<file path="src/rtl/cdb_arbiter.sv">
// Common data bus arbiter: four one-entry holding buffers feeding a registered CDB broadcast.
// Define CDB_ARB_RR_EN for round-robin arbitration; otherwise fixed priority int > ls > mult > div.
module cdb_arbiter #(
  parameter int W_DATA = 32,
  parameter int W_TAG  = 6
) (
  input  logic              clk,
  input  logic              reset,
  input  logic              int_valid,
  input  logic [W_TAG-1:0]  int_tag,
  input  logic [W_DATA-1:0] int_data,
  input  logic              int_branch,
  input  logic              int_taken,
  input  logic              ls_valid,
  input  logic [W_TAG-1:0]  ls_tag,
  input  logic [W_DATA-1:0] ls_data,
  input  logic              mult_valid,
  input  logic [W_TAG-1:0]  mult_tag,
  input  logic [W_DATA-1:0] mult_data,
  input  logic              div_valid,
  input  logic [W_TAG-1:0]  div_tag,
  input  logic [W_DATA-1:0] div_data,
  output logic              int_ready,
  output logic              ls_ready,
  output logic              mult_ready,
  output logic              div_ready,
  output logic              cdb_valid,
  output logic [W_TAG-1:0]  cdb_tag,
  output logic [W_DATA-1:0] cdb_data,
  output logic              cdb_branch,
  output logic              cdb_branch_taken
);

  // Handshake: a unit's result is taken at a rising edge where its valid and
  // ready are both high; ready depends only on buffer state, never on valid.
  logic [3:0]        valid_v;
  logic [3:0]        ready_v;
  logic [3:0]        accept;
  logic [3:0]        full;
  logic [3:0]        grant;
  logic [W_TAG-1:0]  tag_in  [4];
  logic [W_DATA-1:0] data_in [4];
  logic [W_TAG-1:0]  tag_q   [4];
  logic [W_DATA-1:0] data_q  [4];
  logic              br_q;
  logic              tk_q;
  logic [1:0]        gnt_idx;
  logic              any_grant;

  assign valid_v = {div_valid, mult_valid, ls_valid, int_valid};
  assign tag_in[0]  = int_tag;
  assign tag_in[1]  = ls_tag;
  assign tag_in[2]  = mult_tag;
  assign tag_in[3]  = div_tag;
  assign data_in[0] = int_data;
  assign data_in[1] = ls_data;
  assign data_in[2] = mult_data;
  assign data_in[3] = div_data;

`ifdef CDB_ARB_RR_EN
  logic [1:0] rr_ptr;
  logic [1:0] idx;
  logic       found;

  // Search starts one past the last granted source.
  always_comb begin
    grant = '0;
    found = 1'b0;
    idx   = '0;
    for (int k = 1; k <= 4; k++) begin
      idx = rr_ptr + 2'(k);
      if (!found && full[idx]) begin
        grant[idx] = 1'b1;
        found      = 1'b1;
      end
    end
  end

  always_ff @(posedge clk) begin
    if (reset) begin
      rr_ptr <= 2'd3;
    end else if (any_grant) begin
      rr_ptr <= gnt_idx;
    end
  end
`else
  always_comb begin
    grant    = '0;
    grant[0] = full[0];
    grant[1] = full[1] & ~full[0];
    grant[2] = full[2] & ~|full[1:0];
    grant[3] = full[3] & ~|full[2:0];
  end
`endif

  assign any_grant = |grant;
  assign ready_v   = ~full | grant;
  assign accept    = valid_v & ready_v;

  assign int_ready  = ready_v[0];
  assign ls_ready   = ready_v[1];
  assign mult_ready = ready_v[2];
  assign div_ready  = ready_v[3];

  always_comb begin
    gnt_idx = '0;
    for (int i = 0; i < 4; i++) begin
      if (grant[i]) gnt_idx = 2'(i);
    end
  end

  // A same-edge accept on the granted source wins: the entry is reloaded.
  always_ff @(posedge clk) begin
    if (reset) begin
      full <= '0;
    end else begin
      for (int i = 0; i < 4; i++) begin
        if (accept[i]) begin
          full[i] <= 1'b1;
        end else if (grant[i]) begin
          full[i] <= 1'b0;
        end
      end
    end
  end

  always_ff @(posedge clk) begin
    for (int i = 0; i < 4; i++) begin
      if (accept[i]) begin
        tag_q[i]  <= tag_in[i];
        data_q[i] <= data_in[i];
      end
    end
    if (accept[0]) begin
      br_q <= int_branch;
      tk_q <= int_taken;
    end
  end

  always_ff @(posedge clk) begin
    if (reset || !any_grant) begin
      cdb_valid        <= 1'b0;
      cdb_tag          <= '0;
      cdb_data         <= '0;
      cdb_branch       <= 1'b0;
      cdb_branch_taken <= 1'b0;
    end else begin
      cdb_valid        <= 1'b1;
      cdb_tag          <= tag_q[gnt_idx];
      cdb_data         <= data_q[gnt_idx];
      cdb_branch       <= grant[0] & br_q;
      cdb_branch_taken <= grant[0] & br_q & tk_q;
    end
  end

endmodule

</file>
<file path="config.mk">
export PLATFORM = asap7
export DESIGN_NAME = cdb_arbiter
export DESIGN_NICKNAME = d
export VERILOG_FILES = /design/src/rtl/cdb_arbiter.sv
export SDC_FILE = /design/constraint.sdc
export NUM_CORES = 1
export LEC_CHECK = 0
export ABC_CLOCK_PERIOD_IN_PS = 290
export BUFFER_PORTS_ARGS = -buffer_cell BUFx2_ASAP7_75t_R
export CELL_PAD_IN_SITES_DETAIL_PLACEMENT = 1
export CELL_PAD_IN_SITES_GLOBAL_PLACEMENT = 2
export CORE_ASPECT_RATIO = 1.2
export CORE_MARGIN = 1
export CORE_UTILIZATION = 36
export CORNER = TC
export CTS_BUF_LIST = BUFx4_ASAP7_75t_R BUFx8_ASAP7_75t_R BUFx16f_ASAP7_75t_R
export CTS_CLUSTER_DIAMETER = 8
export DETAILED_ROUTE_END_ITERATION = 10
export GPL_TIMING_DRIVEN = 0
export PLACE_DENSITY_LB_ADDON = 0.05
export SKIP_CTS_REPAIR_TIMING = 1
export SYNTH_ARGS = -nofsm -noshare
export SYNTH_HDL_FRONTEND = slang
export SYNTH_SLANG_ARGS = --single-unit
</file>
<file path="constraint.sdc">
# times in ps, capacitances in fF
create_clock -name clk -period 290 [get_ports clk]
set_input_delay 58 -clock clk [delete_from_list [all_inputs] [get_ports clk]]
set_output_delay 58 -clock clk [all_outputs]
set_load 1 [all_outputs]
</file>
==> results, run 1 <==
- For the pin with the worst max-slew slack, the measured transition is 108 ps.
- In this run, synthesis produced a sequential element count of 199.
- No sink is reached through more buffers than the 2 on the longest clock path.
- In the global route stage, M3 resource usage came out at 20.6%.
- The H-tree depth reported by CTS is 4.
- The count of input and output buffers is 199.
- In this run the most used layer during global routing was M3.
- Sequential cells were found to cover 47.4% of the synthesized design area.
- 205 I/O pins were placed.
- The M4 wire length is 202 um.
- The critical path data arrival time is 265 ps.
- In the routed layout, each cell is associated on average with a via count of 6.25.
- The maximum frequency from static timing analysis is roughly 3100 MHz.
- The core area is roughly 340 um^2.
- The setup slack at placement is 43.6 ps.
- In this design, the critical path's most frequently occurring cell is BUFx6f_ASAP7_75t_R.
- The later pin in the worst-skew pair is clocked with a latency of 111 ps.
- The number of placed instances, taps included, is 1269.
- The final reports fail on negative hold slack, negative setup slack.
- The leakage power summed over all cells is 146 nW.
- The kind of critical path is reg2out.
- The time the final worst path needs with I/O delays and setup is 323 ps.
- The die covers 418 um^2.
- The area share of the largest cell type after synthesis is 47.4%.
- In this run the worst path has a maximum fanout of 7.
- The tightest slew margin relative to the limit is 66.1%.
- The total setup violations reported at the end of the flow is 3.
- In the final design database the tool counted 1584 nets.
- The total buffers and inverters traversed by the critical path is 3.
- The total count of hold-check failures in the final report came to 61.
- TritonCTS built the clock tree.
- For the worst setup path, the data required time is 232 ps.
- Dividing the detail-routed wire length by the instance count gives 2.18 um.
- The number of fillers in the final layout is 2443.
- Entering global routing, the biggest net connects 17 pins.
- The aggregate global routing overflow is 0.
- The floorplan has 74 rows.
- The first detailed-routing pass took 4 iterations.
- For this block, wires on M2 add up to 1330 um.
- The effective utilization at floorplan is between 30% and 40%.
- The antenna diode count is 0.
- The count of nets left with antenna violations once routing finished came out at 0.
- Among cell families on the critical path, the largest total delay comes from buffers and inverters.
- VDD sags by at most 4960 uV.
- Summed over all layers, the routed wires come to 3450 um.
- Counting every sink on the clock net gives 199.
- The clock-pin transition on the worst setup and hold timing paths is 16 ps.
- The finished layout cell area is 170 um^2.
- The worst setup path is launched from a flip-flop.
- The final critical-path share of the clock period is 111%.
- The final max-slew violation count was 0.
- The critical path endpoint category is an output port.
- Summed over all nets, wire length on M3 after detailed routing comes to 1790 um.
- The number of different library cells used by synthesis comes to 18.
- The worst path setup slack after routing is -32.9 ps.
- The post-route netlist has between 40% and 50% of its cells at a drive strength greater than 1.
- The cell area after placement is about 140 um^2.
- The cell with the largest stage delay on the worst path is DFFHQNx1_ASAP7_75t_R.
- The number of synthesis warnings is 1.
- The M4 track utilization from global routing is under 10%.
- The most frequent standard cell in the layout excluding fill and tap cells is BUFx2_ASAP7_75t_R.
- After routing, the total negative slack on setup checks comes to -79.2 ps.
- Buffers inserted during clock tree synthesis total 17.
- Leaving out fill and tap cells, the most frequent cells in the layout are BUFx2_ASAP7_75t_R, AO21x1_ASAP7_75t_R, NOR2x1_ASAP7_75t_R.
- The number of violations of the max-capacitance limit is 0.
- By area the synthesized netlist is led by DFFHQNx1_ASAP7_75t_R, AO21x1_ASAP7_75t_R, NOR2x1_ASAP7_75t_R, AOI21x1_ASAP7_75t_R, BUFx2_ASAP7_75t_R.
- Summed over all nets, the half-perimeter wirelength after detailed placement is 2570 um.
- The total via count in the routed design is between 9000 and 10000.
- The first-pass GRT wire length is around 4800 um.
- The synthesis-to-layout area growth is 39.1%.
- Total power for the finished layout comes to 2.27 mW.
- The flow ran to the end, but the final reports show violations.
- The combined global-route utilization of all metal layers is 9.53%.
- After detailed routing, the number of remaining DRC violations is 0.
- The number of global-route vias before repair was 8801.
- Walking the worst path, the cells encountered are BUFx6f > BUFx6f > AO31x2 > BUFx3.
- The worst clock skew on the final layout is 7.79 ps.
- The detailed router finished its first iteration with 163 violations.
- Counting every net in the synthesized netlist gives 1082.
- The finished layout holds around 1600 standard cells, fillers aside.
- The last weighted congestion value of the routability-driven placer is between 0.5 and 0.6.
- The die height is 22.2 um.
- The clock root buffer master is BUFx4_ASAP7_75t_R.
- Summing every instance area after synthesis gives around 120 um^2.
- The average instance in the mapped netlist occupies between 0.1 and 0.15 um^2.
- The most area-hungry cell type in the Yosys netlist is DFFHQNx1_ASAP7_75t_R.
- The routing usage on M2 is approximately 19%.
- In this run the power density over the cells is between 10000 and 15000 mW/mm^2.
- The largest incremental delay on the critical path is 58 ps.
- Across all hold checks on the routed design, the worst slack comes to -30.1 ps.
- The path category of the worst min-delay check is in2reg.
- The die is 18.8 um wide.
- Counting every instance in the synthesized netlist gives 922.
- Setup repair after global routing could not meet its margin everywhere.
[area by class of cell]
cell class                      count  area [um^2]  share of cell area, %
Buffer                             83         7.51                   4.40
Multi-Input combinational cell    589         55.2                   32.4
Tie cell                            1       0.0437                 0.0257
Timing Repair Buffer              486         35.9                   21.1
Clock inverter                      7        0.612                  0.359
Inverter                           47         2.06                   1.21
Sequential cell                   199         58.0                   34.0
Tap cell                          148         4.32                   2.53
Clock buffer                       24         6.82                   4.00
[through the flow]
stage	util, %	hold slack, ps
4_1_cts	44.3	-36.2
5_1_grt	50.8	-34.5
3_5_place_dp	42.1	66.4
6_report	50.8	-30.1
3_3_place_gp	42.1	65.8
2_1_floorplan	-	63.1
[synth_stat cells]
cell type               n
OA21x2_ASAP7_75t_R      1
AO21x1_ASAP7_75t_R    231
NOR2x1_ASAP7_75t_R    231
DFFHQNx1_ASAP7_75t_R  199
AOI21x1_ASAP7_75t_R    79
AO31x2_ASAP7_75t_R      1
TIEHIx1_ASAP7_75t_R     1
OR3x1_ASAP7_75t_R       1
BUFx4f_ASAP7_75t_R      7
BUFx6f_ASAP7_75t_R      7
OR2x2_ASAP7_75t_R       2
AND4x1_ASAP7_75t_R      1
BUFx3_ASAP7_75t_R      11
AND2x4_ASAP7_75t_R      1
AO32x1_ASAP7_75t_R     38
BUFx2_ASAP7_75t_R      61
AND2x2_ASAP7_75t_R      3
INVx1_ASAP7_75t_R      47
[flip-flops by register name, summed over array words and instances, names as in the netlist]
signal            count
data_q              128
cdb_data             32
tag_q                24
cdb_tag               6
full                  4
br_q                  1
cdb_branch            1
cdb_branch_taken      1
cdb_valid             1
tk_q                  1
[cells by family after synthesis]
group / count (synthesis) / synth area share, %
DFF: 199 / 47.4
other: 1 / 0.0357
and+or+nand+nor: 239 / 17.1
AOI/OAI and AO/OA: 350 / 27.9
buffers and inverters: 133 / 7.59
[report_power, final]
group | leakage [nW] | internal [mW] | switching [mW]
clock | 11.4 | 0.513 | 0.339
combinational | 89.1 | 0.236 | 0.187
sequential | 45.5 | 0.922 | 0.0708
[per-layer routing]
layer / vias to the layer above / part of all wire, %
M1: 4075 / -
M2: 5325 / 39
M3: 387 / 52
M4: 118 / 5.9
M5: 0 / 3.5
M6: 0 / 0
M7: - / 0
[final timing paths]
| path | start | end | slack, ps | cells after the start |
|---|---|---|---|---|
| setup / recovery | full[0]$_SDFF_PP0_ | div_ready | -33 | 4 |
| hold / removal | mult_data[24] | data_q[2][24]$_DFFE_PP_ | -30 | 2 |
| hold reg to reg | tk_q$_DFFE_PP_ | cdb_branch_taken$_SDFF_PP0_ | 62 | 2 |
| setup reg to reg | full[0]$_SDFF_PP0_ | data_q[3][11]$_DFFE_PP_ | 7 | 9 |
Note: power is estimated with default switching activity, not from simulation.
==> run 2: changes to the inputs <==
--- a/config.mk
+++ b/config.mk
@@ -5,13 +5,14 @@
 export SDC_FILE = /design/constraint.sdc
 export NUM_CORES = 1
 export LEC_CHECK = 0
+export ABC_AREA = 1
 export ABC_CLOCK_PERIOD_IN_PS = 290
 export BUFFER_PORTS_ARGS = -buffer_cell BUFx2_ASAP7_75t_R
 export CELL_PAD_IN_SITES_DETAIL_PLACEMENT = 1
 export CELL_PAD_IN_SITES_GLOBAL_PLACEMENT = 2
 export CORE_ASPECT_RATIO = 1.2
 export CORE_MARGIN = 1
-export CORE_UTILIZATION = 36
+export CORE_UTILIZATION = 37
 export CORNER = TC
 export CTS_BUF_LIST = BUFx4_ASAP7_75t_R BUFx8_ASAP7_75t_R BUFx16f_ASAP7_75t_R
 export CTS_CLUSTER_DIAMETER = 8
==> run 2 against run 1 <==
Against the previous run:
- largest cell class is now multi-input combinational cells
- sequential power hardly changed
- area after synthesis is 10% higher
- highest routed layer unchanged
- the run still ends with negative hold slack, negative setup slack unresolved
- clock power is 4.1% lower
- fmax is 3.9% lower
- hold slack better by 0.18 ps
==> results, run 2 <==
- The total setup violations reported at the end of the flow came to 3 (unchanged).
- Summed over all instances, the cell type with the most area after synthesis is DFFHQNx1_ASAP7_75t_R.
- The aggregate global routing overflow is 0 (unchanged).
- The total via count in the routed design is 10267 (+3.7%).
- The time the final worst path needs with I/O delays and setup is 336 ps (+13.3 ps).
- The combined global-route utilization of all metal layers is 9.43% (-0.11 points).
- The net count of the finished layout is 1630 (+2.9%).
- The internal power component came to 1.67 mW (+0.19%).
- The worst clock skew on the final layout was 7.14 ps (-0.647 ps).
- The count of input and output buffers is 202 (+1.5%).
- The register ranked first by flip-flop count is data_q.
- The H-tree depth reported by CTS came to 4 (unchanged).
- The synthesized instance count is 968 (+5.0%).
- The die width is 19.5 um (+3.2%).
- The total M3 wirelength after detailed routing is 1890 um (+5.3%).
- The remaining routing DRC violations is 0 (unchanged).
- The number of violations of the max-capacitance limit is 0 (unchanged).
- The antenna diode count is 0 (unchanged).
- The final max-slew violation count is 0 (unchanged).
- The combinational share of power is 22.9% (+4.3 points).
- The type of origin of the critical path is a flip-flop.
- In the post-synthesis netlist, the biggest area contributors are DFFHQNx1_ASAP7_75t_R, AOI21x1_ASAP7_75t_R, OAI21x1_ASAP7_75t_R, NOR3x1_ASAP7_75t_R, OA21x2_ASAP7_75t_R.
- The worst path setup slack after routing is -46.1 ps (-13.3 ps).
- The utilization after layout is 50.5% (-0.29 points).
- The first-pass GRT wire length is 5080 um (+5.4%).
- The post-synthesis sequential area ratio is 42.9% (-4.4 points).
- The routed wire length per instance is 2.22 um (+2.1%).
- The internal reg-to-reg setup slack was 8 ps (about the same).
- The M4 wire length is 204 um (+0.99%).
- The floorplan die area is 446 um^2 (+6.6%).
- The area share of the largest cell type after synthesis was 42.9% (-4.4 points).
- The critical path endpoint category is an output port.
- The checks that failed: negative hold slack, negative setup slack.
- The number of fillers in the final layout came to 2562 (+4.9%).
- The worst min-delay path endpoint is data_q[0][9]$_DFFE_PP_.
- The total buffers and inverters traversed by the critical path was 2 (-1).
- The number of synthesis warnings is 1 (unchanged).
- The most used flip-flop cell after synthesis is DFFHQNx1_ASAP7_75t_R.
- The worst hold path begins at int_data[9].
- The largest registers in the layout are data_q (128), cdb_data (32), tag_q (24).
- The register share of total power is 42.4% (-1.4 points).
- The post-detailed-routing wire length is 3640 um (+5.5%).
- The signal on the critical path passes through AND2x4 > AO21x2 > BUFx6f > BUFx6f.
- The maximum number of pins on one net before global-route repair came to 17 (unchanged).
- The detailed router used layers up to and including M5.
- The finished layout cell area is 183 um^2 (+7.1%).
- The tree is rooted in a BUFx4_ASAP7_75t_R.
- The synthesized area per cell is 0.140 um^2 (+5.1%).
- The total count of hold-check failures in the final report is 65 (+6.6%).
- The area taken by flip-flops and latches is 58.0 um^2 (about the same).
- The worst hold path depth is 2 (unchanged).
- The detailed-routing iteration count for the pre-antenna-repair pass is 3 (-1).
- The deepest clock path buffer count is 2 (unchanged).
- In the synthesized netlist, the cells that appear most often are DFFHQNx1_ASAP7_75t_R, AOI21x1_ASAP7_75t_R, OAI21x1_ASAP7_75t_R, INVx1_ASAP7_75t_R, AO21x1_ASAP7_75t_R.
- The cell with the largest stage delay on the worst path is DFFHQNx2_ASAP7_75t_R.
- The number of distinct standard cells referenced by the synthesized netlist is 23 (+5).
- The path depth of the worst reg2reg path is 8 (-1).
- The cell area after placement is 154 um^2 (+9.3%).
- The run finished, with violations left.
- The post-route antenna net violation count is 0 (unchanged).
- The share of cells above drive strength 1 is 46.5% (+4.1 points).
- The tightest slew margin relative to the limit was 66.1% (-0.075 points).
- The number of global-route vias before repair is 9094 (+3.3%).
- Leaving out fill and tap cells, the most frequent cell in the layout is BUFx2_ASAP7_75t_R.
- The clock-pin transition on the worst setup and hold timing paths came to 16 ps (about the same).
- The source-to-sink clock delay at the later pin of the worst-skew pair is 110 ps (about the same).
- The final critical-path share of the clock period is 116% (+4.6 points).
- The effective utilization at floorplan came to 37.4% (+0.89 points).
- Among all cell types in the netlist, the one instantiated most often is DFFHQNx1_ASAP7_75t_R.
- The required time at the endpoint of the critical path is 232 ps (about the same).
- Leaving out fill and tap cells, the most frequent cells in the layout are BUFx2_ASAP7_75t_R, DFFHQNx1_ASAP7_75t_R, AOI21x1_ASAP7_75t_R.
- The cell seen most often among critical-path stages is BUFx6f_ASAP7_75t_R.
- In this run the worst hold path is classified as in2reg.
- The number of flip-flops in the largest register is 128 (unchanged).
- The critical path is of the reg2out type.
- The switching part of the total power is 29.0% (+2.7 points).
- The summed negative setup slack over all endpoints is -74.6 ps (+4.65 ps).
- The via density per instance is 6.27 (+0.30%).
- The critical path data arrival time came to 278 ps (+13 ps).
- On the critical path the largest part of the delay comes from flip-flops.
- The die height is 22.9 um (+3.3%).
- The combined area of the multi-input logic cells is 65.6 um^2 (+19%).
- The number of CTS-inserted buffers is 17 (unchanged).
- The share of async-settable or async-resettable flops after synthesis is 0% (unchanged).
- The leakage power summed over all cells is 149 nW (+2.4%).
- The total power density per cell area was 12900 mW/mm^2 (-3.0%).
- The floorplan row count came to 77 (+4.1%).
- TritonCTS built the clock tree.
- The sum of net half-perimeters after detailed placement is 2700 um (+5.3%).
- The core area was 361 um^2 (+7.7%).
- The synthesized cell area came to 135 um^2 (+10%).
- The first-iteration detailed-routing DRC count is 143 (-12%).
- The worst hold-check slack is -30.0 ps (+0.181 ps).
- The transition time at the pin with the least slew margin came to 109 ps (+0.240 ps).
- The net switching component of the power came to 683 uW (+14%).
- The area growth from synthesis to layout is 35.0%.
- The worst-case vdd ir drop is 5600 uV (+13%).
- The largest fanout on the critical path is 6 (-1).
- The worst reg2reg path startpoint is full[1]$_SDFFE_PP0P_.
- The largest incremental delay on the critical path is 70 ps (+12 ps).
- The sink count of the clock tree came to 199 (unchanged).
- The routed length on M2 is 1410 um (+5.6%).
- The total of flip-flops plus latches after synthesis came to 199 (unchanged).
- The clock network fraction of total power is 34.7% (-2.9 points).
- The last weighted congestion value of the routability-driven placer is 0.540 (-3.5%).
- The maximum frequency from static timing analysis is 2980 MHz (-3.9%).
- The boundary pin count is 205 (unchanged).
- In this run the critical register-to-register path is captured at cdb_data[24]$_SDFF_PP0_.
- Setup repair after global routing could not meet its margin everywhere.
- The number of nets produced by synthesis was 1128 (+4.3%).
-- run 2: cell count changes after synthesis, sizes merged, moves of 2 or more --
cell   before  now
NOR2      231   44
AO21      231   81
OAI21       0  115
NAND2       0   80
OA21        1   78
NOR3        0   76
INV        47   89
AO32       38    0
AOI21      79  116
AND2        4    2
OR2         2    0
-- run 2: cell type report --
| type | count | share of cell area (%) |
|---|---|---|
| Sequential cell | 199 | 31.8 |
| Clock buffer | 22 | 3.47 |
| Buffer | 85 | 4.24 |
| Clock inverter | 10 | 0.415 |
| Timing Repair Buffer | 483 | 19.5 |
| Multi-Input combinational cell | 594 | 35.9 |
| Inverter | 89 | 2.18 |
| Tap cell | 154 | 2.46 |
| Tie cell | 1 | 0.0240 |
-- run 2: kinds of logic after synthesis --
family | after synthesis | synth area share, %
buffers and inverters | 174 | 8.55
AO/OA/AOI/OAI | 390 | 31.0
flip-flops | 199 | 42.9
other | 1 | 0.0323
AND/OR/NAND/NOR | 204 | 17.5
-- run 2: worst max-delay path by stage --
| stage | from | endpoint | cells after the start |
|---|---|---|---|
| after floorplan | full[2]$_SDFFE_PP0P_ | cdb_data[16]$_SDFF_PP0_ | 7 |
| after global placement | full[2]$_SDFFE_PP0P_ | cdb_data[23]$_SDFF_PP0_ | 7 |
| after detailed placement | full[2]$_SDFFE_PP0P_ | cdb_data[23]$_SDFF_PP0_ | 7 |
| after CTS | full[1]$_SDFFE_PP0P_ | div_ready | 4 |
| after global routing | full[1]$_SDFFE_PP0P_ | div_ready | 4 |
| final | full[1]$_SDFFE_PP0P_ | div_ready | 4 |
-- run 2: routing by layer --
| layer | GRT usage (%) | vias up |
|---|---|---|
| M1 | - | 4211 |
| M2 | 19.3 | 5597 |
| M3 | 19.9 | 340 |
| M4 | 3.20 | 119 |
| M5 | 3.49 | 0 |
| M6 | 0 | 0 |
| M7 | 0 | - |
-- run 2: per-stage QoR --
stage | power [mW] | cells | hold WS, ps | worst slack, ps
after global placement | 1.49 | 1324 | 67.2 | 10.5
after floorplan | 1.37 | 968 | 52.7 | 43.4
after CTS | 2.30 | 1356 | -40.7 | -105
after global routing | 2.43 | 1637 | -35.6 | -57.2
final | 2.36 | 1637 | -30.0 | -46.1
after detailed placement | 1.49 | 1324 | 67.4 | 9.62
-- run 2: power by group through the flow --
stage / Combinational, mW / Sequential (mW) / Clock, mW
2_1_floorplan: 0.359 / 1.02 / 0
3_3_place_gp: 0.464 / 1.03 / 0
3_5_place_dp: 0.466 / 1.03 / 0
4_1_cts: 0.467 / 1.00 / 0.829
5_1_grt: 0.569 / 1.00 / 0.852
6_report: 0.540 / 1.00 / 0.817
==> run 3: changes to the inputs <==
==> config.mk (replaced) <==
export PLATFORM = asap7
export DESIGN_NAME = cdb_arbiter
export DESIGN_NICKNAME = d
export VERILOG_FILES = /design/src/rtl/cdb_arbiter.sv
export SDC_FILE = /design/constraint.sdc
export NUM_CORES = 1
export LEC_CHECK = 0
export ABC_AREA = 0
export ABC_CLOCK_PERIOD_IN_PS = 410
export BUFFER_PORTS_ARGS = -buffer_cell BUFx2_ASAP7_75t_R
export CELL_PAD_IN_SITES_DETAIL_PLACEMENT = 1
export CELL_PAD_IN_SITES_GLOBAL_PLACEMENT = 2
export CORE_ASPECT_RATIO = 1.2
export CORE_MARGIN = 1
export CORE_UTILIZATION = 38
export CORNER = TC
export CTS_BUF_LIST = BUFx4_ASAP7_75t_R BUFx8_ASAP7_75t_R BUFx16f_ASAP7_75t_R
export CTS_CLUSTER_DIAMETER = 8
export DETAILED_ROUTE_END_ITERATION = 10
export GPL_TIMING_DRIVEN = 0
export PLACE_DENSITY = 0.95
export SKIP_CTS_REPAIR_TIMING = 1
export SYNTH_ARGS = -nofsm -noshare
export SYNTH_HDL_FRONTEND = slang
export SYNTH_SLANG_ARGS = --single-unit
==> constraint.sdc (replaced) <==
# times in ps, capacitances in fF
create_clock -name clk -period 410 [get_ports clk]
set_input_delay 82 -clock clk [delete_from_list [all_inputs] [get_ports clk]]
set_output_delay 82 -clock clk [all_outputs]
set_load 1 [all_outputs]
==> run 3 against run 2 <==
Against the previous run:
- largest cell class is now flip-flops and latches
- global-route usage is 0.16 points higher
- combinational power is 51% lower
- hold slack better by 37 ps
- wire length is 6.7% lower
- the run now ends clean
- first-iteration DRC count is 17% higher
- setup slack better by 69 ps
- critical path type unchanged
- cell area is 12% lower
- clock power is 25% lower
- register-to-register slack better by 150 ps
==> results, run 3 (same netlist as run 1, synthesis figures left out) <==
- The count of input and output buffers is 199 (-1.5%).
- The number of CTS-inserted buffers was 17 (unchanged).
- The final critical-path share of the clock period is 94.5%.
- The internal power component is 1.15 mW (-31%).
- The number of violations of the max-capacitance limit is 0 (unchanged).
- The worst hold path terminates at tag_q[2][4]$_DFFE_PP_.
- The M4 track utilization from global routing was 3.25% (+0.046 points).
- The worst hold path depth is 3 (+1).
- The die height is 21.7 um (-5.5%).
- The sum of net half-perimeters after detailed placement is 2520 um (-6.8%).
- The largest incremental delay on the critical path was 59 ps (-11 ps).
- The total via count in the routed design is 9537 (-7.1%).
- The worst path setup slack after routing came to 22.4 ps (+68.5 ps).
- The core area is 318 um^2 (-12%).
- Leaving out fill and tap cells, the most frequent cells in the layout are BUFx2_ASAP7_75t_R, AO21x1_ASAP7_75t_R, NOR2x1_ASAP7_75t_R.
- The deepest clock path buffer count is 2 (unchanged).
- The first-iteration detailed-routing DRC count is 167 (+17%).
- The register share of total power is 44.4% (+2.0 points).
- The worst clock skew on the final layout is 10.3 ps (+3.19 ps).
- The combinational share of power was 16.6% (-6.3 points).
- The required time at the endpoint of the critical path is 328 ps (+96 ps).
- The utilization after layout is 50.6% (+0.10 points).
- The tightest slew margin relative to the limit came to 65.8% (-0.25 points).
- The M3 demand-to-capacity share in global routing came to 19.0% (-0.93 points).
- The net count of the finished layout is 1457 (-11%).
- The total setup violations reported at the end of the flow came to 0 (-3).
- The sink count of the clock tree is 199 (unchanged).
- The combined global-route utilization of all metal layers was 9.58% (+0.16 points).
- Leaving out fill and tap cells, the most frequent cell in the layout is BUFx2_ASAP7_75t_R.
- Setup repair after global routing left no endpoint under its margin.
- The total M3 wirelength after detailed routing was 1680 um (-11%).
- STA classifies the critical path endpoint as an output port.
- The source-to-sink clock delay at the later pin of the worst-skew pair came to 112 ps (+2 ps).
- The clock network fraction of total power is 38.9% (+4.2 points).
- The clock-pin transition on the worst setup and hold timing paths was 19 ps (+3 ps).
- The die width is 18.4 um (-5.4%).
- The switching part of the total power is 27.3% (-1.7 points).
- The cell sitting at the root of the clock tree is a BUFx4_ASAP7_75t_R.
- The via density per instance is 6.56 (+4.6%).
- The cell area after placement is 141 um^2 (-8.6%).
- Timing would allow up to 2580 MHz.
- The path class of the tightest hold or removal check is in2reg.
- The floorplan row count came to 72 (-6.5%).
- The register ranked first by flip-flop count is data_q.
- The number of global-route vias before repair came to 8729 (-4.0%).
- The time the final worst path needs with I/O delays and setup is 388 ps.
- The share of cells above drive strength 1 came to 36.8% (-9.7 points).
- The largest fanout on the critical path is 10 (+4).
- The maximum number of pins on one net before global-route repair came to 19 (+2).
- The leakage power summed over all cells came to 135 nW (-10%).
- The total power density per cell area is 9820 mW/mm^2 (-24%).
- For this design, the slowest cell found on the critical path is DFFHQNx1_ASAP7_75t_R.
- The M4 wire length is 210 um (+2.9%).
- The busiest metal layer after global routing is M2.
- The finished layout cell area is 161 um^2 (-12%).
- The total count of hold-check failures in the final report was 0 (-100%).
- The worst-case vdd ir drop was 5560 uV (-0.78%).
- The summed negative setup slack over all endpoints came to 0 ps (+74.6 ps).
- The setup slack at placement is 141 ps (+132 ps).
- The routing usage on M2 was 20.9% (+1.6 points).
- The startpoint identified for the worst hold timing path is mult_tag[4].
- The endpoint of the most critical register-to-register path is data_q[3][17]$_DFFE_PP_.
- The path depth of the worst reg2reg path is 6 (-2).
- In this run the critical register-to-register path is launched from full[0]$_SDFF_PP0_.
- The H-tree depth reported by CTS came to 4 (unchanged).
- The largest registers in the layout are data_q (128), cdb_data (32), tag_q (24).
- The net switching component of the power was 432 uW (-37%).
- The antenna diode count is 0 (unchanged).
- The flow ran to the end, and the final reports show no timing, DRC or antenna violations.
- The internal reg-to-reg setup slack was 162 ps (+154 ps).
- The last weighted congestion value of the routability-driven placer was 0.543 (+0.69%).
- The kind of critical path is reg2out.
- The routed length on M2 is 1330 um (-5.8%).
- STA classifies the critical path startpoint as a flip-flop.
- The post-route antenna net violation count is 0 (unchanged).
- The CTS tree is done.
- The boundary pin count came to 205 (unchanged).
- The critical path data arrival time is 306 ps (+28 ps).
- The critical path goes through BUFx6f > AO31x2 > BUFx2 > BUFx2.
- The remaining routing DRC violations is 0 (unchanged).
- The transition time at the pin with the least slew margin is 109 ps (+0.790 ps).
- The floorplan die area was 399 um^2 (-11%).
- The post-detailed-routing wire length was 3400 um (-6.7%).
- The cell that appears most often on the critical path is BUFx2_ASAP7_75t_R.
- The effective utilization at floorplan is 38.5% (+1.1 points).
- The synthesis-to-layout area growth is 31.4%.
- The aggregate global routing overflow is 0 (unchanged).
- The final max-slew violation count is 0 (unchanged).
- The first-pass GRT wire length is 4750 um (-6.5%).
- The number of flip-flops in the largest register is 128 (unchanged).
- The detailed-routing iteration count for the pre-antenna-repair pass came to 3 (unchanged).
- The routed wire length per instance is 2.34 um (+5.0%).
[run 3: how the worst max path moves through the flow]
stage	start	end	slack, ps
after CTS	full[0]$_SDFF_PP0_	div_ready	17
after floorplan	full[0]$_SDFF_PP0_	ls_ready	177
after global placement	reset	cdb_tag[0]$_SDFF_PP0_	143
final	full[0]$_SDFF_PP0_	div_ready	22
after detailed placement	full[0]$_SDFF_PP0_	div_ready	141
after global routing	full[0]$_SDFF_PP0_	div_ready	11
[run 3: per-layer routing]
layer  vias up  part of all wire, %
M3         462                   49
M6           2                    0
M2        5104                   39
M4         145                  6.2
M7           -                    0
M5           2                  5.2
M1        3822                    -
[run 3: area by class of cell]
type	count	area, um^2
flip-flops and latches	199	58.0
plain buffers	86	7.25
repair buffers	356	26.0
tie cells	1	0.0437
clock buffers	22	6.55
inverters	47	2.06
clock inverters	10	1.75
multi-input cells	589	55.2
fillers	2192	157
well taps	144	4.20
[run 3: worst max-delay path: cells and delay by family, from the launching register on]
kind	cells	cell delay [ps]
buf+inv	3	101
compound gates	1	31
flops	1	59
[run 3: per-stage QoR]
stage               total power [mW]  cells  hold WS (ps)
global placement               0.954   1265          65.8
CTS                             1.56   1297         -14.3
floorplan                      0.888    922          63.3
detailed placement             0.957   1265          65.8
global route                    1.62   1454          1.20
finish                          1.58   1454          6.62
[run 3: power groups by stage]
stage / clock (mW) / sequential, mW / combinational, mW
after global placement: 0 / 0.720 / 0.235
after detailed placement: 0 / 0.720 / 0.237
after global routing: 0.636 / 0.706 / 0.277
final: 0.615 / 0.702 / 0.263
after CTS: 0.619 / 0.703 / 0.238
after floorplan: 0 / 0.715 / 0.174
